File: config.mk
export PLATFORM = asap7
export DESIGN_NAME = master_wr_req_tracker
export DESIGN_NICKNAME = d
export VERILOG_FILES = /design/src/rtl/master_wr_req_tracker.sv
export SDC_FILE = /design/constraint.sdc
export NUM_CORES = 1
export LEC_CHECK = 0
export BUFFER_PORTS_ARGS = -buffer_cell BUFx2_ASAP7_75t_R
export CAP_MARGIN = 20
export CORE_ASPECT_RATIO = 1.75
export CORE_MARGIN = 1
export CORE_UTILIZATION = 49
export CORNER = BC
export DETAILED_ROUTE_END_ITERATION = 6
export PLACE_DENSITY_LB_ADDON = 0.12
export REMOVE_ABC_BUFFERS = 1
export SLEW_MARGIN = 20
export SYNTH_ARGS = -nofsm -noshare
export SYNTH_HDL_FRONTEND = slang
export SYNTH_SLANG_ARGS = --single-unit
File: constraint.sdc
# times in ps, capacitances in fF
create_clock -name sys_clk -period 310 [get_ports sys_clk]
set_clock_uncertainty 10 [all_clocks]
set_input_delay 31 -clock sys_clk [delete_from_list [all_inputs] [get_ports sys_clk]]
set_output_delay 31 -clock sys_clk [all_outputs]
set_load 1 [all_outputs]
File: src/rtl/master_wr_req_tracker.sv
// master_wr_req_tracker
// Holds one sticky write request per master and counts each master's
// accepted-but-unanswered AW transactions; a master's request is released
// only when its last outstanding B response completes.
//
// Ports
//   sys_clk         clock, all state on rising edge
//   sys_rst         asynchronous active-high reset
//   m_awvalid       per-master write address valid
//   wr_grant        one-hot write grant from arbiter (all-zero = no grant)
//   s_awvalid       granted AW valid toward slave
//   m_awready       slave AW ready
//   m_bvalid        slave B valid
//   s_bready        granted master B ready
//   wr_reg_flag     burst-continuation flag, masks the B handshake
//   wr_req          registered request per master, to arbiter
//   wr_full         registered, master count == MAX_OUTSTANDING
//   wr_cnt          registered outstanding counts, master i at [i*CW +: CW]
//   wr_state_refre  combinational arbiter-refresh strobe
//   wr_err          sticky errors: [0] overflow, [1] underflow / bad grant
module master_wr_req_tracker #(
    parameter int unsigned NUM_MASTERS     = 3,
    parameter int unsigned MAX_OUTSTANDING = 4,
    localparam int unsigned CW             = $clog2(MAX_OUTSTANDING + 1)
) (
    input  logic                      sys_clk,
    input  logic                      sys_rst,
    input  logic [NUM_MASTERS-1:0]    m_awvalid,
    input  logic [NUM_MASTERS-1:0]    wr_grant,
    input  logic                      s_awvalid,
    input  logic                      m_awready,
    input  logic                      m_bvalid,
    input  logic                      s_bready,
    input  logic                      wr_reg_flag,
    output logic [NUM_MASTERS-1:0]    wr_req,
    output logic [NUM_MASTERS-1:0]    wr_full,
    output logic [NUM_MASTERS*CW-1:0] wr_cnt,
    output logic                      wr_state_refre,
    output logic [1:0]                wr_err
);

    typedef enum logic [1:0] {
        ST_IDLE   = 2'd0,
        ST_PEND   = 2'd1,
        ST_ACTIVE = 2'd2
    } st_e;

    localparam logic [CW-1:0] CNT_MAX = CW'(MAX_OUTSTANDING);
    localparam logic [CW-1:0] CNT_ONE = CW'(1);

    st_e              state_q   [NUM_MASTERS];
    st_e              state_nxt [NUM_MASTERS];
    logic [CW-1:0]    cnt_q     [NUM_MASTERS];
    logic [CW-1:0]    cnt_nxt   [NUM_MASTERS];
    logic [NUM_MASTERS-1:0] req_nxt;
    logic [NUM_MASTERS-1:0] full_nxt;
    logic [1:0]       err_nxt;

    logic                   grant_ok;
    logic                   aw_hs;
    logic                   b_hs;
    logic                   bad_grant;
    logic [NUM_MASTERS-1:0] aw_sel;
    logic [NUM_MASTERS-1:0] b_sel;
    logic                   ovf;
    logic                   unf;

    // Handshake qualification shared by all masters
    always_comb begin
        grant_ok  = (wr_grant != '0) &&
                    ((wr_grant & (wr_grant - NUM_MASTERS'(1))) == '0);
        aw_hs     = s_awvalid && m_awready;
        b_hs      = m_bvalid && s_bready && !wr_reg_flag;
        bad_grant = (aw_hs || b_hs) && (wr_grant != '0) && !grant_ok;
        aw_sel    = {NUM_MASTERS{aw_hs && grant_ok}} & wr_grant;
        b_sel     = {NUM_MASTERS{b_hs && grant_ok}} & wr_grant;
    end

    // Refresh strobe depends only on the handshakes, never on the counters
    assign wr_state_refre = b_hs && !aw_hs && grant_ok;

    // Per-master next-state, counter and error logic
    always_comb begin
        ovf = 1'b0;
        unf = 1'b0;
        for (int i = 0; i < int'(NUM_MASTERS); i++) begin
            state_nxt[i] = state_q[i];
            cnt_nxt[i]   = cnt_q[i];
            case (state_q[i])
                ST_IDLE: begin
                    if (aw_sel[i]) begin
                        state_nxt[i] = ST_ACTIVE;
                        cnt_nxt[i]   = CNT_ONE;
                    end else if (m_awvalid[i]) begin
                        state_nxt[i] = ST_PEND;
                    end
                    if (b_sel[i]) unf = 1'b1;
                end
                ST_PEND: begin
                    // request is sticky: only an AW handshake moves on
                    if (aw_sel[i]) begin
                        state_nxt[i] = ST_ACTIVE;
                        cnt_nxt[i]   = CNT_ONE;
                    end
                    if (b_sel[i]) unf = 1'b1;
                end
                ST_ACTIVE: begin
                    if (aw_sel[i] && b_sel[i]) begin
                        cnt_nxt[i] = cnt_q[i];
                    end else if (aw_sel[i]) begin
                        if (cnt_q[i] == CNT_MAX) ovf = 1'b1;
                        else                     cnt_nxt[i] = cnt_q[i] + CNT_ONE;
                    end else if (b_sel[i]) begin
                        if (cnt_q[i] == CNT_ONE) begin
                            cnt_nxt[i]   = '0;
                            state_nxt[i] = m_awvalid[i] ? ST_PEND : ST_IDLE;
                        end else begin
                            cnt_nxt[i] = cnt_q[i] - CNT_ONE;
                        end
                    end
                end
                default: begin
                    state_nxt[i] = ST_IDLE;
                    cnt_nxt[i]   = '0;
                end
            endcase
            req_nxt[i]  = (state_nxt[i] != ST_IDLE);
            full_nxt[i] = (cnt_nxt[i] == CNT_MAX);
        end
        err_nxt = wr_err | {unf | bad_grant, ovf};
    end

    // State, counters and registered outputs
    always_ff @(posedge sys_clk or posedge sys_rst) begin
        if (sys_rst) begin
            for (int i = 0; i < int'(NUM_MASTERS); i++) begin
                state_q[i] <= ST_IDLE;
                cnt_q[i]   <= '0;
            end
            wr_req  <= '0;
            wr_full <= '0;
            wr_err  <= '0;
        end else begin
            for (int i = 0; i < int'(NUM_MASTERS); i++) begin
                state_q[i] <= state_nxt[i];
                cnt_q[i]   <= cnt_nxt[i];
            end
            wr_req  <= req_nxt;
            wr_full <= full_nxt;
            wr_err  <= err_nxt;
        end
    end

    // Flatten the counter registers onto the output bus
    always_comb begin
        wr_cnt = '0;
        for (int i = 0; i < int'(NUM_MASTERS); i++) begin
            wr_cnt[i*CW +: CW] = cnt_q[i];
        end
    end

endmodule

==> metrics <==
Synth Register Bits=23; Net Switching=98.7 uW; CP max stage delay=60 ps; Port Buffers=30; fmax=about 4500 MHz; Core Region=48.6 um2; GP Congestion=approximately 0.53; most common cell after layout, fill and taps aside=BUFx2; First-pass DRT Iterations=3; CP Launch Type=register; cell chain of the critical path=INVx1 > NAND2x1 > AO31x2 > AO21x2 > OR4x1 > AOI22x1 > AND3x2; prevailing post-synth register cell=DFFASRHQNx1; io pins=31; initial DRC count=17; Seq pwr share=0.446; P_leak=15.7 nW; routed wire length=493 um; Post-Synthesis Cells=196; # Max-Cap Violations=0; Slew Viols, Final=0; vias post-DR=between 1500 and 2000; sequential area share after synthesis=0.353; leading cell types in the layout, fill and taps excluded=BUFx2, INVx1, DFFASRHQNx1, TIEHIx1, NAND2x1; Clk network pwr share=0.214; crit path time final=223 ps; Overflow after GRT=0; YS warnings=1; CTS Buf Count=3; worst hold slack=around 4.3 ps; clock latency on the worst-skew pair=around 37 ps; largest net degree at the start of global routing=24; H-tree depth=1; Final Setup Violations=0; layer with the highest usage=M3; Avg WL per Cell=roughly 1.6 um; Worst Max-Slew Pin Slew=141 ps; worst rel slew slack=0.558; vias in the first global route=1842; Worst Setup End Kind=register; GRT Overall Usage=0.0737; Area Growth Syn to Fin=19.1%; first-pass GRT wire length=782 um; Die W=between 7 and 8 um; M4 usage=0.0151; data required time at the worst endpoint=325 ps; fin nets=259; CTS Buffer Depth=2; grt M2 use=0.128; mean number of vias per cell=5.97; share of cells above drive strength 1=0.327; Crit Path Class=reg2reg; worst-path fanout max=5; Power Density=about 8500 mW/mm2; n_diodes=0; RSZ-0062 raised after global routing=no; Tcrit/Tclk final=0.720; setup bufs post-CTS=0; peak supply drop=0.00433 V; DRC errors left=0; Worst path slowest cell=DFFASRHQNx1; CTS tree=built; Comb power frac=0.340; Async S/R FF share, synth=1.00; CTS Hold Buffers Added=2; Initial Utilization=0.509; Final WS setup=86.7 ps; HPWL Detailed=407 um; Yosys cell types=40; final hold vios=0; clk sinks=23; average size of a mapped cell=0.126 um2; clock slew seen by the registers of the worst setup and hold paths=33 ps; internal power=152 uW; setup_tns=0 ps; Worst EP arrival=approximately 240 ps; num rows=34; Tightest Hold Check Type=in2reg; M3 global-route usage=0.185; # resized after CTS=0; worst slack, placed=82.5 ps; Routed Antenna Nets=0; sw frac=0.393; outcome=finished clean; area of the die=84.0 um2; clk root buf=BUFx2; area of the mapped netlist=24.7 um2; die span in y=11.4 um
-- per-layer routing --
| layer | up-vias | wire length, um | part of all wire |
|---|---|---|---|
| M5 | 0 | 19 | 0.039 |
| M3 | 83 | 293 | 0.59 |
| M1 | 741 | - | - |
| M6 | 0 | 0 | 0 |
| M7 | - | 0 | 0 |
| M4 | 21 | 28 | 0.057 |
| M2 | 1024 | 152 | 0.31 |
-- layout make-up --
| cell class | count | area [um2] |
|---|---|---|
| timing repair buffer | 32 | 2.33 |
| multi-input combinational | 129 | 13.5 |
| fill | 299 | 19.2 |
| inverter | 34 | 1.57 |
| tap | 68 | 1.98 |
| sequential | 23 | 8.72 |
| tie | 23 | 1.01 |
| clock inverter | 1 | 0.0875 |
| clock buffer | 3 | 0.219 |
-- flip-flops by register name, indices dropped and copies added (netlist names) --
name,cells
state_q,6
wr_err,2
wr_cnt,9
wr_full,3
wr_req,3
-- worst paths after layout --
path                                              to  depth (start not counted)                  from  slack (ps)
worst max register to register  wr_full[0]$_DFF_PP0_                          7  state_q[5]$_DFF_PP0_          87
worst max-delay path            wr_full[0]$_DFF_PP0_                          7  state_q[5]$_DFF_PP0_          87
worst min register to register   wr_err[1]$_DFF_PP0_                          2   wr_err[1]$_DFF_PP0_          42
max in group asynchronous        wr_cnt[8]$_DFF_PP0_                          2               sys_rst         251
worst min-delay path            state_q[0]$_DFF_PP0_                          3          m_awvalid[2]           4
min in group asynchronous       state_q[2]$_DFF_PP0_                          2               sys_rst          13
-- worst max-delay path, delay by kind of cell, from the launching register on --
family          cells  cell delay, ps
simple gates        3              64
flops               1              60
compound gates      3              53
buf+inv             1              22
-- power groups by stage --
stage / registers [mW] / clock network [mW] / logic, mW
final: 0.112 / 0.0536 / 0.0853
after global routing: 0.113 / 0.0559 / 0.0897
after CTS: 0.112 / 0.0543 / 0.0857
after detailed placement: 0.115 / 0 / 0.0849
after global placement: 0.114 / 0 / 0.0845
after floorplan: 0.112 / 0 / 0.0623
-- Yosys cell counts (4+ instances only) --
library cell,instances,area [um2]
NOR2x1,7,0.612
OR3x1,4,0.350
AND3x1,13,1.14
NAND2x1,19,1.66
AOI21x1,4,0.467
AO21x1,8,0.700
DFFASRHQNx1,23,8.72
OR4x1,4,0.408
AND4x1,5,0.510
BUFx2,4,0.292
OAI21x1,4,0.467
XNOR2x2,4,0.642
OA21x2,7,0.714
AO32x1,6,0.700
AND2x2,14,1.22
INVx1,31,1.36
-- cells by family (layout without fill, tap and decap cells) --
family	Yosys count	count (layout)	share of synthesized area
buffers and inverters	43	70	0.0991
XOR/XNOR	6	6	0.0395
other	1	23	0.00177
AO/OA/AOI/OAI	41	41	0.194
flip-flops	23	23	0.353
AND/OR/NAND/NOR	82	82	0.313
-- stage by stage --
stage | std cells | total power [mW] | utilization | instance area (um2)
CTS | 313 | 0.252 | 0.606 | 29.4
global route | 313 | 0.258 | 0.606 | 29.4
finish | 313 | 0.251 | 0.606 | 29.4
floorplan | 209 | 0.174 | - | 24.8
global placement | 307 | 0.199 | 0.596 | 29.0
detailed placement | 307 | 0.199 | 0.596 | 29.0
Note: power is estimated with default switching activity, not from simulation.
